[config.mk]
export PLATFORM = ihp-sg13g2
export DESIGN_NAME = rsa_modexp_enc_flat
export DESIGN_NICKNAME = d
export VERILOG_FILES = /design/src/rtl/rsa_modexp_enc_if.sv /design/src/rtl/rsa_modexp_enc.sv /design/src/flat_wrapper.sv
export SDC_FILE = /design/constraint.sdc
export NUM_CORES = 1
export LEC_CHECK = 0
export BUFFER_PORTS_ARGS = -buffer_cell sg13g2_buf_2
export CORE_MARGIN = 20
export CORE_UTILIZATION = 50
export CTS_CLUSTER_DIAMETER = 100
export CTS_CLUSTER_SIZE = 7
export DETAILED_ROUTE_END_ITERATION = 7
export GPL_TIMING_DRIVEN = 0
export PLACE_DENSITY = 0.78
export SLEW_MARGIN = 10
export SYNTH_ARGS = -nofsm -noshare
export SYNTH_HDL_FRONTEND = slang
export SYNTH_SLANG_ARGS = --single-unit
export TNS_END_PERCENT = 30
[constraint.sdc]
create_clock -name clk -period 3.4 [get_ports clk]
set_input_delay 0.68 -clock clk [delete_from_list [all_inputs] [get_ports clk]]
set_output_delay 0.68 -clock clk [all_outputs]
set_load 0.05 [all_outputs]
[src/rtl/rsa_modexp_enc_if.sv]
// Request/response bundle for the RSA encryptor: operands and start in, status and ciphertext out.
interface rsa_modexp_enc_if #(
  parameter int W = 14
);
  logic         start;
  logic [W-1:0] m;
  logic [W-1:0] e;
  logic [W-1:0] n;
  logic         busy;
  logic         done;
  logic [W-1:0] c;
  logic         err;

  modport master (output start, m, e, n, input busy, done, c, err);
  modport slave  (input start, m, e, n, output busy, done, c, err);
endinterface

[src/rtl/rsa_modexp_enc.sv]
// Sequential RSA encryptor c = m^e mod n: left-to-right square-and-multiply built on
// bit-serial shift-add modular multiplication, fixed latency of 2*W*W+1 edges.
module rsa_modexp_enc #(
  parameter int W = 14
) (
  input  logic                clk,
  input  logic                rst_n,
  rsa_modexp_enc_if.slave     bus
);

  localparam int KW = $clog2(W);
  localparam logic [KW-1:0] LAST_IDX = KW'(W - 1);

  typedef enum logic [2:0] {IDLE, SQR, MUL, FIN, ERR} state_t;

  state_t        state_q;
  logic [KW-1:0] i_q;
  logic [KW-1:0] k_q;
  logic [W-1:0]  m_q, e_q, n_q;
  logic [W-1:0]  acc_q;
  logic [W-1:0]  p_q;
  logic [W-1:0]  p_d;
  logic [W-1:0]  mul_b;
  logic          busy_q, done_q, err_q;
  logic [W-1:0]  c_q;

  // One interleaved step: p = 2p mod n, then optionally p = p + a mod n (W+1 bit headroom).
  function automatic logic [W-1:0] mm_step(input logic [W-1:0] p, input logic [W-1:0] a,
                                           input logic [W-1:0] n, input logic add);
    logic [W:0] t;
    t = {p, 1'b0};
    if (t >= {1'b0, n}) t = t - {1'b0, n};
    if (add) begin
      t = t + {1'b0, a};
      if (t >= {1'b0, n}) t = t - {1'b0, n};
    end
    return t[W-1:0];
  endfunction

  always_comb begin
    mul_b = (state_q == SQR) ? acc_q : m_q;
    p_d   = mm_step(p_q, acc_q, n_q, mul_b[i_q]);
  end

  always_ff @(posedge clk or negedge rst_n) begin
    if (!rst_n) begin
      state_q <= IDLE;
      busy_q  <= 1'b0;
      done_q  <= 1'b0;
      err_q   <= 1'b0;
      c_q     <= '0;
      i_q     <= '0;
      k_q     <= '0;
    end else begin
      done_q <= 1'b0;
      case (state_q)
        IDLE: begin
          if (bus.start) begin
            m_q    <= bus.m;
            e_q    <= bus.e;
            n_q    <= bus.n;
            acc_q  <= W'(1);
            p_q    <= '0;
            i_q    <= LAST_IDX;
            k_q    <= LAST_IDX;
            busy_q <= 1'b1;
            state_q <= (bus.n < W'(2) || bus.m >= bus.n) ? ERR : SQR;
          end
        end
        SQR: begin
          if (i_q == '0) begin
            acc_q   <= p_d;
            p_q     <= '0;
            i_q     <= LAST_IDX;
            state_q <= MUL;
          end else begin
            p_q <= p_d;
            i_q <= i_q - 1'b1;
          end
        end
        MUL: begin
          if (i_q == '0) begin
            // The multiply always runs; only the exponent bit decides whether it is kept.
            if (e_q[k_q]) acc_q <= p_d;
            p_q <= '0;
            i_q <= LAST_IDX;
            if (k_q == '0) begin
              state_q <= FIN;
            end else begin
              k_q     <= k_q - 1'b1;
              state_q <= SQR;
            end
          end else begin
            p_q <= p_d;
            i_q <= i_q - 1'b1;
          end
        end
        FIN: begin
          c_q     <= acc_q;
          err_q   <= 1'b0;
          done_q  <= 1'b1;
          busy_q  <= 1'b0;
          state_q <= IDLE;
        end
        ERR: begin
          c_q     <= '0;
          err_q   <= 1'b1;
          done_q  <= 1'b1;
          busy_q  <= 1'b0;
          state_q <= IDLE;
        end
        default: state_q <= IDLE;
      endcase
    end
  end

  assign bus.busy = busy_q;
  assign bus.done = done_q;
  assign bus.c    = c_q;
  assign bus.err  = err_q;

endmodule

[src/flat_wrapper.sv]
// flat-port wrapper written by rule: the top's interface ports become plain ports
module rsa_modexp_enc_flat 
#(
  parameter int W = 14
)
  (clk, rst_n, bus_start, bus_m, bus_e, bus_n, bus_busy, bus_done, bus_c, bus_err);
  rsa_modexp_enc_if #(.W(W)) bus_i ();
  input  logic clk;
  input  logic rst_n;
  input wire logic [$bits(bus_i.start)-1:0] bus_start;
  input wire logic [$bits(bus_i.m)-1:0] bus_m;
  input wire logic [$bits(bus_i.e)-1:0] bus_e;
  input wire logic [$bits(bus_i.n)-1:0] bus_n;
  output wire logic [$bits(bus_i.busy)-1:0] bus_busy;
  output wire logic [$bits(bus_i.done)-1:0] bus_done;
  output wire logic [$bits(bus_i.c)-1:0] bus_c;
  output wire logic [$bits(bus_i.err)-1:0] bus_err;
  assign bus_i.start = bus_start;
  assign bus_i.m = bus_m;
  assign bus_i.e = bus_e;
  assign bus_i.n = bus_n;
  assign bus_busy = bus_i.busy;
  assign bus_done = bus_i.done;
  assign bus_c = bus_i.c;
  assign bus_err = bus_i.err;
  rsa_modexp_enc #(.W(W)) u_core (.clk(clk), .rst_n(rst_n), .bus(bus_i));
endmodule
======== Word level (Yosys, flattened, before mapping) ========
Index checks and enable logic that the tools add are counted.
word-level totals
  flip-flop bits (word level) ............. 98
  latch bits .............................. 0
  bits in writable memories ............... 0
  bits in read-only memories .............. 0
  input bits .............................. 45
  output and inout bits ................... 17
  word-level logic and storage cells ...... 83
  memories ................................ 0
cells by class
  add/sub/neg operators ................... 5
  $mul .................................... 0
  divide/modulo/power cells ............... 0
  $lt $le $gt $ge ......................... 6
  eq/ne operators ......................... 9
  shifts and indexed selects .............. 0
  muxes and demuxes ....................... 33
  bitwise operators ....................... 0
  reduce and logical (&&, ||, !) cells .... 18
operators by type and width
  operator                                                     count
  two-way mux 14 bit                                           9
  case mux 14 bit (2 select lines)                             2
  case mux 14 bit (3 select lines)                             1
  greater-or-equal comparator 15 x 14 -> 1 bit                 2
  two-way mux 4 bit                                            4
  case mux 4 bit (2 select lines)                              2
  adder 15 x 14 -> 15 bit                                      1
  two-way mux 15 bit                                           1
  subtractor 15 x 14 -> 15 bit                                 1
  greater-or-equal comparator 14 bit                           1
  less-than comparator 14 x 2 -> 1 bit, second input constant  1
  subtractor 14 bit                                            1
  two-way mux 3 bit                                            4
  less-than comparator 4 x 5 -> 1 bit, second input constant   2
  case mux 3 bit (3 select lines)                              1
  AND reduction 3 bit                                          3
  binary-select mux 1 bit (select 4 bit)                       2
  logical NOT 4 bit                                            2
  nonzero test 2 bit                                           4
  subtractor 4 x 1 -> 4 bit, second input constant             2
  equality test 3 x 2 -> 1 bit, second input constant          2
  inequality test 2 bit, second input constant                 3
  AND reduction 6 bit                                          1
  two-way mux 1 bit                                            4
  11 further kinds                                             15

======== Logic depth before layout (Yosys ltp) ========
Gate-level depths: netlist of run 1.
  depth in word-level cells ............... 9
  depth in mapped cells ................... 31
  mapped depth without buffers ............ 23

======== Least setup slack after synthesis of run 1 ========
No wires, ideal clock.
  path type ............................... flip-flop to flip-flop
  start ................................... register u_core.p_q[0]
  end ..................................... register u_core.acc_q[0]
  setup time .............................. 0.133 ns
  arrival time ............................ 3.638 ns
  data required time ...................... 3.267 ns
  slack ................................... -0.371 ns
  cell stages (with the launch flop) ...... 31
  buffers on the path ..................... 7
  period minus slack after synthesis ...... 3.771 ns
  cell sequence ........................... dfrbpq_1 > buf_16 > nand2b_2 > nand4_1 > buf_4 > a221oi_1 > nor4_2 > or3_1 > buf_2 > a21o_1 > buf_1 > nor2_1 > a221oi_1 > nor4_2 > buf_8 > and4_1 > or3_1 > or3_1 > buf_4 > nand2_1 > xor2_1 > a221oi_1 > o21ai_1 > a221oi_1 > o21ai_1 > and2_1 > buf_8 > mux2_1 > nor2_1 > a221oi_1 > a22oi_1
between the ends
  longest elaborated chain between the ends .. 9
  elaborated cells on any way between the ends .. 12
  classes of those cells .................. 3 x add/sub; 2 x order compare; 7 x mux
RTL lines
  element                                                                                       RTL line              RTL
  start, declared                                                                               rsa_modexp_enc.sv:21  logic [W-1:0] p_q;
  start signal, assigned                                                                        rsa_modexp_enc.sv:77  p_q <= p_d;
  start signal, assigned                                                                        rsa_modexp_enc.sv:94  p_q <= p_d;
  subtractor 15 x 14 -> 15 bit or greater-or-equal comparator 15 x 14 -> 1 bit (tied branches)  rsa_modexp_enc.sv:32  if (t >= {1'b0, n}) t = t - {1'b0, n};
  two-way mux 15 bit (*)                                                                        rsa_modexp_enc.sv:32
  adder 15 x 14 -> 15 bit                                                                       rsa_modexp_enc.sv:34  t = t + {1'b0, a};
  greater-or-equal comparator 15 x 14 -> 1 bit or subtractor 14 bit (tied branches)             rsa_modexp_enc.sv:35  if (t >= {1'b0, n}) t = t - {1'b0, n};
  two-way mux 14 bit                                                                            rsa_modexp_enc.sv:35
  two-way mux 14 bit (*)                                                                        rsa_modexp_enc.sv:33  if (add) begin
  two-way mux 14 bit                                                                            rsa_modexp_enc.sv:84  if (e_q[k_q]) acc_q <= p_d;
  two-way mux 14 bit                                                                            rsa_modexp_enc.sv:82  if (i_q == '0) begin
  case mux 14 bit (3 select lines) (*)                                                          rsa_modexp_enc.sv:56  case (state_q)
  end signal, assigned                                                                          rsa_modexp_enc.sv:72  acc_q <= p_d;
  end signal, assigned                                                                          rsa_modexp_enc.sv:84
  end, declared                                                                                 rsa_modexp_enc.sv:20  logic [W-1:0] acc_q;
Mark *: on every way between the ends. The rest lies on a longest branch, timed or not. The select of a mux whose other input is x is not followed.
A chain may end at the register's enable or synchronous reset.

======== Worst setup path in the final report of run 1 ========
  start ................................... register u_core.n_q[4]
  end ..................................... register u_core.acc_q[6]
between the ends
  longest elaborated chain between the ends .. 9
  elaborated cells on any way between the ends .. 12
  classes of those cells .................. 3 x add/sub; 2 x order compare; 7 x mux
RTL lines
  element                                                                                       RTL line              RTL
  start, declared                                                                               rsa_modexp_enc.sv:19  logic [W-1:0] m_q, e_q, n_q;
  start signal, assigned                                                                        rsa_modexp_enc.sv:61  n_q <= bus.n;
  subtractor 15 x 14 -> 15 bit or greater-or-equal comparator 15 x 14 -> 1 bit (tied branches)  rsa_modexp_enc.sv:32
  two-way mux 15 bit                                                                            rsa_modexp_enc.sv:32
  adder 15 x 14 -> 15 bit                                                                       rsa_modexp_enc.sv:34
  subtractor 14 bit or greater-or-equal comparator 15 x 14 -> 1 bit (tied branches)             rsa_modexp_enc.sv:35
  two-way mux 14 bit                                                                            rsa_modexp_enc.sv:35
  two-way mux 14 bit (*)                                                                        rsa_modexp_enc.sv:33
  two-way mux 14 bit                                                                            rsa_modexp_enc.sv:84
  two-way mux 14 bit                                                                            rsa_modexp_enc.sv:82
  case mux 14 bit (3 select lines) (*)                                                          rsa_modexp_enc.sv:56
Marked as above.

==> results of run 1 <==
[final cells by class]
| cell class | count | area (um^2) |
|---|---|---|
| clock inverters | 14 | 76.2 |
| plain buffers | 87 | 880 |
| flip-flops and latches | 98 | 4810 |
| fillers | 1389 | 9410 |
| inverters | 45 | 252 |
| tie cells | 70 | 508 |
| repair buffers | 258 | 2380 |
| multi-input cells | 768 | 8240 |
| clock buffers | 17 | 749 |
[where the power goes]
group,switching [uW],internal (uW)
registers,0,1550
logic,39.1,22.6
clock network,372,717
[stage by stage]
step,utilization,hold WS (ps),TNS (ps)
global placement,0.560,282,-29070
detailed placement,0.573,286,-54460
floorplan,-,262,-8960
CTS,0.649,291,-25660
global route,0.655,301,-44780
finish,0.655,289,-37930
[synth_stat cells, types with 4 or more instances]
library cell / count / area share
nand3b_1: 4 / 0.0036
or2_1: 8 / 0.0051
nand4_1: 8 / 0.0061
inv_1: 41 / 0.016
or3_1: 10 / 0.0089
xnor2_1: 49 / 0.050
or4_1: 4 / 0.0041
mux4_1: 10 / 0.027
dfrbpq_1: 98 / 0.34
xor2_1: 16 / 0.016
and4_1: 6 / 0.0061
buf_1: 61 / 0.031
buf_8: 12 / 0.020
nor4_1: 16 / 0.012
nand3_1: 25 / 0.016
a221oi_1: 25 / 0.026
a21oi_1: 73 / 0.047
nor3_1: 37 / 0.024
mux2_1: 43 / 0.055
nor2_1: 99 / 0.051
a22oi_1: 16 / 0.012
buf_2: 13 / 0.0083
a21o_1: 17 / 0.015
and3_1: 10 / 0.0089
inv_2: 4 / 0.0020
nand2b_1: 32 / 0.020
nand2_1: 100 / 0.051
buf_4: 6 / 0.0061
o21ai_1: 108 / 0.069
and2_1: 18 / 0.011
nor2b_1: 22 / 0.014
[cells by family (layout without fill, tap and decap cells)]
logic type / count (synthesis) / count (layout) / share of synthesized area
AND/OR/NAND/NOR: 410 / 410 / 0.255
AO/OA/AOI/OAI: 240 / 240 / 0.169
XOR/XNOR: 65 / 65 / 0.0664
buffers and inverters: 139 / 421 / 0.0896
other: 1 / 70 / 0.000511
multiplexers: 53 / 53 / 0.0817
flip-flops: 98 / 98 / 0.338
[metal layers]
metal / track usage / vias up
Metal5: 0 / -
Metal4: 0.00381 / 12
Metal3: 0.167 / 533
Metal2: 0.267 / 3878
Metal1: - / 4190
[worst reg2reg max path: cells and delay by family (launching register included)]
kind                   cells  stage delay [ps]
buffers and inverters     15             1470
flip-flops                 1              180
XOR/XNOR                   2              230
AND/OR/NAND/NOR            8             1130
AO/OA/AOI/OAI             13             1690
[sequential cells by signal (all words and copies together) (netlist names), 3 cells and up]
name	cells
u_core.p_q	14
u_core.bus.c	14
u_core.acc_q	14
u_core.n_q	14
u_core.i_q	4
u_core.state_q	3
u_core.e_q	14
u_core.k_q	4
u_core.m_q	14
[timing repair]
action,in CTS,in global routing
pin swaps,55,39
resized for setup,67,12
setup buffers,141,30
endpoints found under the setup margin,28,28
[worst max-delay path by stage]
stage / start / to / slack, ps
after global placement: u_core.n_q[2] / u_core.acc_q[8] / -1100
final: u_core.n_q[4] / u_core.acc_q[6] / -1420
after floorplan: u_core.p_q[6] / u_core.acc_q[0] / -360
after global routing: u_core.p_q[0] / u_core.acc_q[6] / -1670
after CTS: u_core.n_q[2] / u_core.acc_q[6] / -960
after detailed placement: u_core.p_q[0] / u_core.acc_q[8] / -2170
==> impl_metrics.csv, run 1 <==
group,metric,value,unit
power,peakVddDrop,8.58,mV
synth,synth.cell_area,14200,um^2
timing,fin_skew,10.7,ps
place,finalWeightedCongestion,0.541,
hold_path,holdPathStages,2,
synth,yosysWarnings,6,
outcome,outcome,"finished, violations left",
floorplanning,core_area,27300,um^2
detailed_routing,postRouteAntennaNets,0,
critical_path,cp_num_cells,38,
critical_path,cpMostUsedCell,"a221oi_1",
synth,seq_area_frac_synth,0.338,
detailed_routing,wl_metal4,3250,um
place,portBuffers,61,
job,drv_cap,0,
detailed_routing,route.vias.total,8613,
timing,fin_crit_sh,1.42,
timing,finalSetupViolations,28,
timing,rsz0062_at_grt,"yes",
place,post-place-ws,-2170,ps
timing,period_minus_slack,4820,ps
clocking,ctsHoldBuffers,0,
detailed_routing,drtPass1Iterations,5,
synth,synth_cell_types,39,
global_routing,grt_usage,0.106,
critical_path,cp-start-kind,"flip-flop",
cells_and_area,mostFrequentLayoutCells,"227 x buf_1, 108 x o21ai_1, 98 x nor2_1, 95 x dfrbpq_1, 94 x nand2_1",
synth,ys_seq_elements,98,
critical_path,max_stage_delay,220,ps
clocking,cts-root-buf,"buf_8",
power,power,2700,uW
timing,relSlewSlack,0.776,
timing,slew_viol_final,0,
cells_and_area,finish.net_count,1390,
global_routing,grt_pass1_vias,7958,
timing,hold_viol,0,
detailed_routing,wl,34700,um
critical_path,critPathCaptureType,"flip-flop",
hold_path,hp-class,"flip-flop to flip-flop",
global_routing,overflow,0,
critical_path,cp.arrival,4980,ps
floorplanning,taps,0,
global_routing,grt_pass1_wl,53100,um
cells_and_area,final_common_cell,"buf_1",
hold_path,worstHoldStart,"u_core.m_q[11]",
critical_path,reg2reg_depth,38,
critical_path,required,3560,ps
detailed_routing,vias_per_cell,6.35,
critical_path,r2r_setup_slack,-1420,ps
cells_and_area,finalNonFillerCells,1357,
clocking,cts_tree,"done",
floorplanning,core.rowCount,43,
floorplanning,die_w,209,um
power,power.leakage,0.703,uW
global_routing,grt_max_degree,17,
cells_and_area,layout-drive-gt1-share,0.131,
synth,netlist_instances,1006,
floorplanning,io-pin-count,62,
timing,setup_slack,-1420,ps
critical_path,critPathSlowestCell,"nor4_2",
detailed_routing,drc_errors,0,
synth,syn_avg_cell_area,14.1,um^2
critical_path,critPathBufInv,15,
detailed_routing,dr_wl_metal3,14800,um
critical_path,rr_startpoint,"u_core.n_q[4]",
synth,synth_flop_cell,"dfrbpq_1",
cells_and_area,design_area,17900,um^2
clocking,clock_latency,300,ps
place,hpwl,24800,um
clocking,htree_levels,4,
floorplanning,dieArea,43500,um^2
global_routing,antenna_found_initial,0,
critical_path,crit_type,"flip-flop to flip-flop",
floorplanning,die_y,209,um
clocking,clk_pin_slew_worst_paths,30,ps
detailed_routing,top_layer,"Metal5",
critical_path,crit_fanout,8,
cells_and_area,diodes,0,
clocking,numCtsBuffers,17,
detailed_routing,detail_route.iter0.violations,812,
timing,drv_fanout,1,
outcome,violations,"fanout limit, setup timing",
critical_path,crit_family,"compound AO/OA/AOI/OAI gates",
floorplanning,initial_core_util,0.521,
critical_path,timing.rr.end,"u_core.acc_q[6]",
hold_path,min_to,"u_core.m_q[11]",
detailed_routing,metal2_length,16500,um
place,place_area,15600,um^2
power,p_per_area,151,nW/um^2
place,place_inst,1185,
timing,tightest_slew,562,ps
detailed_routing,wl_per_cell,25.6,um
cells_and_area,area_growth,25.9,%
clocking,clock_sinks,98,
clocking,cts.path.max_buffers,2,
timing,fmax,207,MHz
No activity file was read; power rests on OpenSTA's default activity.
==> run 2, diff against run 1 <==
--- a/config.mk
+++ b/config.mk
@@ -13,6 +13,7 @@
 export DETAILED_ROUTE_END_ITERATION = 7
 export GPL_TIMING_DRIVEN = 0
 export PLACE_DENSITY = 0.78
+export REMOVE_ABC_BUFFERS = 1
 export SLEW_MARGIN = 10
 export SYNTH_ARGS = -nofsm -noshare
 export SYNTH_HDL_FRONTEND = slang
==> impl_metrics.csv, run 2 (synthesized netlist as in run 1, its figures left out) <==
group,metric,value,unit
cells_and_area,mostFrequentLayoutCells,"108 x o21ai_1, 108 x buf_1, 98 x nor2_1, 94 x nand2_1, 88 x dfrbpq_1",
critical_path,cp-start-kind,"flip-flop",
floorplanning,io-pin-count,62,
detailed_routing,drtPass1Iterations,4,
critical_path,required,3570,ps
floorplanning,taps,0,
critical_path,crit_start,"u_core.p_q[4]",
timing,drv_fanout,1,
timing,fin_crit_sh,1.29,
cells_and_area,area_growth,14.4,%
critical_path,rr_startpoint,"u_core.p_q[4]",
detailed_routing,vias_per_cell,6.44,
critical_path,cp-endpoint,"u_core.p_q[3]",
power,p_per_area,166,nW/um^2
critical_path,timing.rr.end,"u_core.p_q[3]",
cells_and_area,design_area,16300,um^2
global_routing,grt_usage,0.0984,
clocking,clock_sinks,98,
outcome,violations,"fanout limit, setup timing",
floorplanning,core_area,27300,um^2
critical_path,critPathCaptureType,"flip-flop",
place,post-place-ws,-1950,ps
cells_and_area,finish.net_count,1239,
critical_path,r2r_setup_slack,-1000,ps
cells_and_area,layout-drive-gt1-share,0.123,
global_routing,overflow,0,
detailed_routing,wl,32000,um
clocking,ctsHoldBuffers,0,
cells_and_area,diodes,0,
detailed_routing,postRouteAntennaNets,0,
floorplanning,die_w,209,um
place,finalWeightedCongestion,0.521,
global_routing,antenna_found_initial,0,
clocking,numCtsBuffers,17,
detailed_routing,route.vias.total,7767,
global_routing,grt_max_degree,17,
floorplanning,dieArea,43500,um^2
outcome,outcome,"finished, violations left",
timing,rsz0062_at_grt,"yes",
clocking,clock_latency,300,ps
timing,hold_viol,0,
place,portBuffers,61,
timing,fmax,227,MHz
timing,setup_slack,-999,ps
timing,relSlewSlack,0.777,
critical_path,cp_num_cells,28,
critical_path,reg2reg_depth,28,
global_routing,grt_pass1_vias,7464,
critical_path,critPathSlowestCell,"dfrbpq_1",
critical_path,max_stage_delay,250,ps
timing,finalSetupViolations,28,
floorplanning,die_y,209,um
detailed_routing,wl_per_cell,26.5,um
power,peakVddDrop,5.74,mV
clocking,clk_pin_slew_worst_paths,30,ps
hold_path,hp-class,"flip-flop to flip-flop",
timing,slew_viol_final,0,
critical_path,critPathBufInv,5,
place,hpwl,24300,um
floorplanning,core.rowCount,43,
timing,period_minus_slack,4400,ps
timing,tightest_slew,558,ps
clocking,htree_levels,4,
critical_path,cp.arrival,4560,ps
clocking,cts-root-buf,"buf_8",
detailed_routing,detail_route.iter0.violations,606,
hold_path,holdPathStages,2,
floorplanning,initial_core_util,0.521,
detailed_routing,drc_errors,0,
power,power.leakage,0.778,uW
timing,fin_skew,5.91,ps
critical_path,crit_fanout,8,
place,place_area,14700,um^2
critical_path,crit_family,"compound AO/OA/AOI/OAI gates",
global_routing,grt_pass1_wl,49300,um
cells_and_area,fill_cells,1472,
timing,timing.hold.ws,285,ps
clocking,cts_tree,"done",
job,drv_cap,0,
timing,fin_tns_setup,-25610,ps
critical_path,crit_type,"flip-flop to flip-flop",
clocking,cts.path.max_buffers,2,
## run 2: changes by cell type in the layout (fill, tap and decap cells not counted), moves of 4 or more
cell	delta
buf_8	-16
buf_1	-119
buf_2	-6
buf_16	-6
a21oi_2	-5
dfrbpq_2	+7
a21oi_1	+5
buf_4	-4
dfrbpq_1	-7
## run 2: area by class of cell
type                            count  area [um^2]  area share
Timing Repair Buffer              194         1640       0.101
Clock inverter                     14         76.2     0.00469
Clock buffer                       17          749      0.0461
Sequential cell                    98         4820       0.296
Tie cell                           70          508      0.0312
Multi-Input combinational cell    768         8220       0.505
Inverter                           45          256      0.0157
## run 2: metrics by stage
step | total power [uW] | utilization | std cells
2_1_floorplan | 1590 | - | 981
3_3_place_gp | 1620 | 0.522 | 1042
3_5_place_dp | 1630 | 0.540 | 1109
4_1_cts | 2720 | 0.589 | 1181
5_1_grt | 2760 | 0.596 | 1206
6_report | 2700 | 0.596 | 1206
## run 2: worst min-delay path, cell delays in order (launching register included)
cell and delay [ps]:
dfrbpq_1 170, nand2_1 40, o21ai_1 40
## run 2: report_power, final
group	internal (uW)	total, uW	switching, uW
clock	717	1090	371
sequential	1550	1550	0
combinational	22.6	64.7	42.0
total	2290	2700	413
## run 2: worst min path at each step
stage,startpoint,endpoint,slack [ps]
6_report,u_core.m_q[11],u_core.m_q[11],290
2_1_floorplan,u_core.m_q[11],u_core.m_q[11],260
3_5_place_dp,u_core.m_q[11],u_core.m_q[11],280
4_1_cts,u_core.m_q[11],u_core.m_q[11],290
3_3_place_gp,u_core.m_q[13],u_core.m_q[13],270
5_1_grt,u_core.m_q[13],u_core.m_q[13],320
## run 2: what timing repair did
item | 4_1_cts | 5_1_grt
setup buffers | 43 | 27
pin swaps | 41 | 31
resized for setup | 46 | 11
setup endpoints to repair | 28 | 28
## run 2: per-layer routing
layer   GRT usage  share of wire  vias to the layer above  wire [um]
Metal1          -              -                     3875          -
Metal2      0.239           0.48                     3487      15400
Metal3      0.158           0.44                      401      14200
Metal4    0.00526          0.072                        4       2320
Metal5          0        0.00038                        -         12
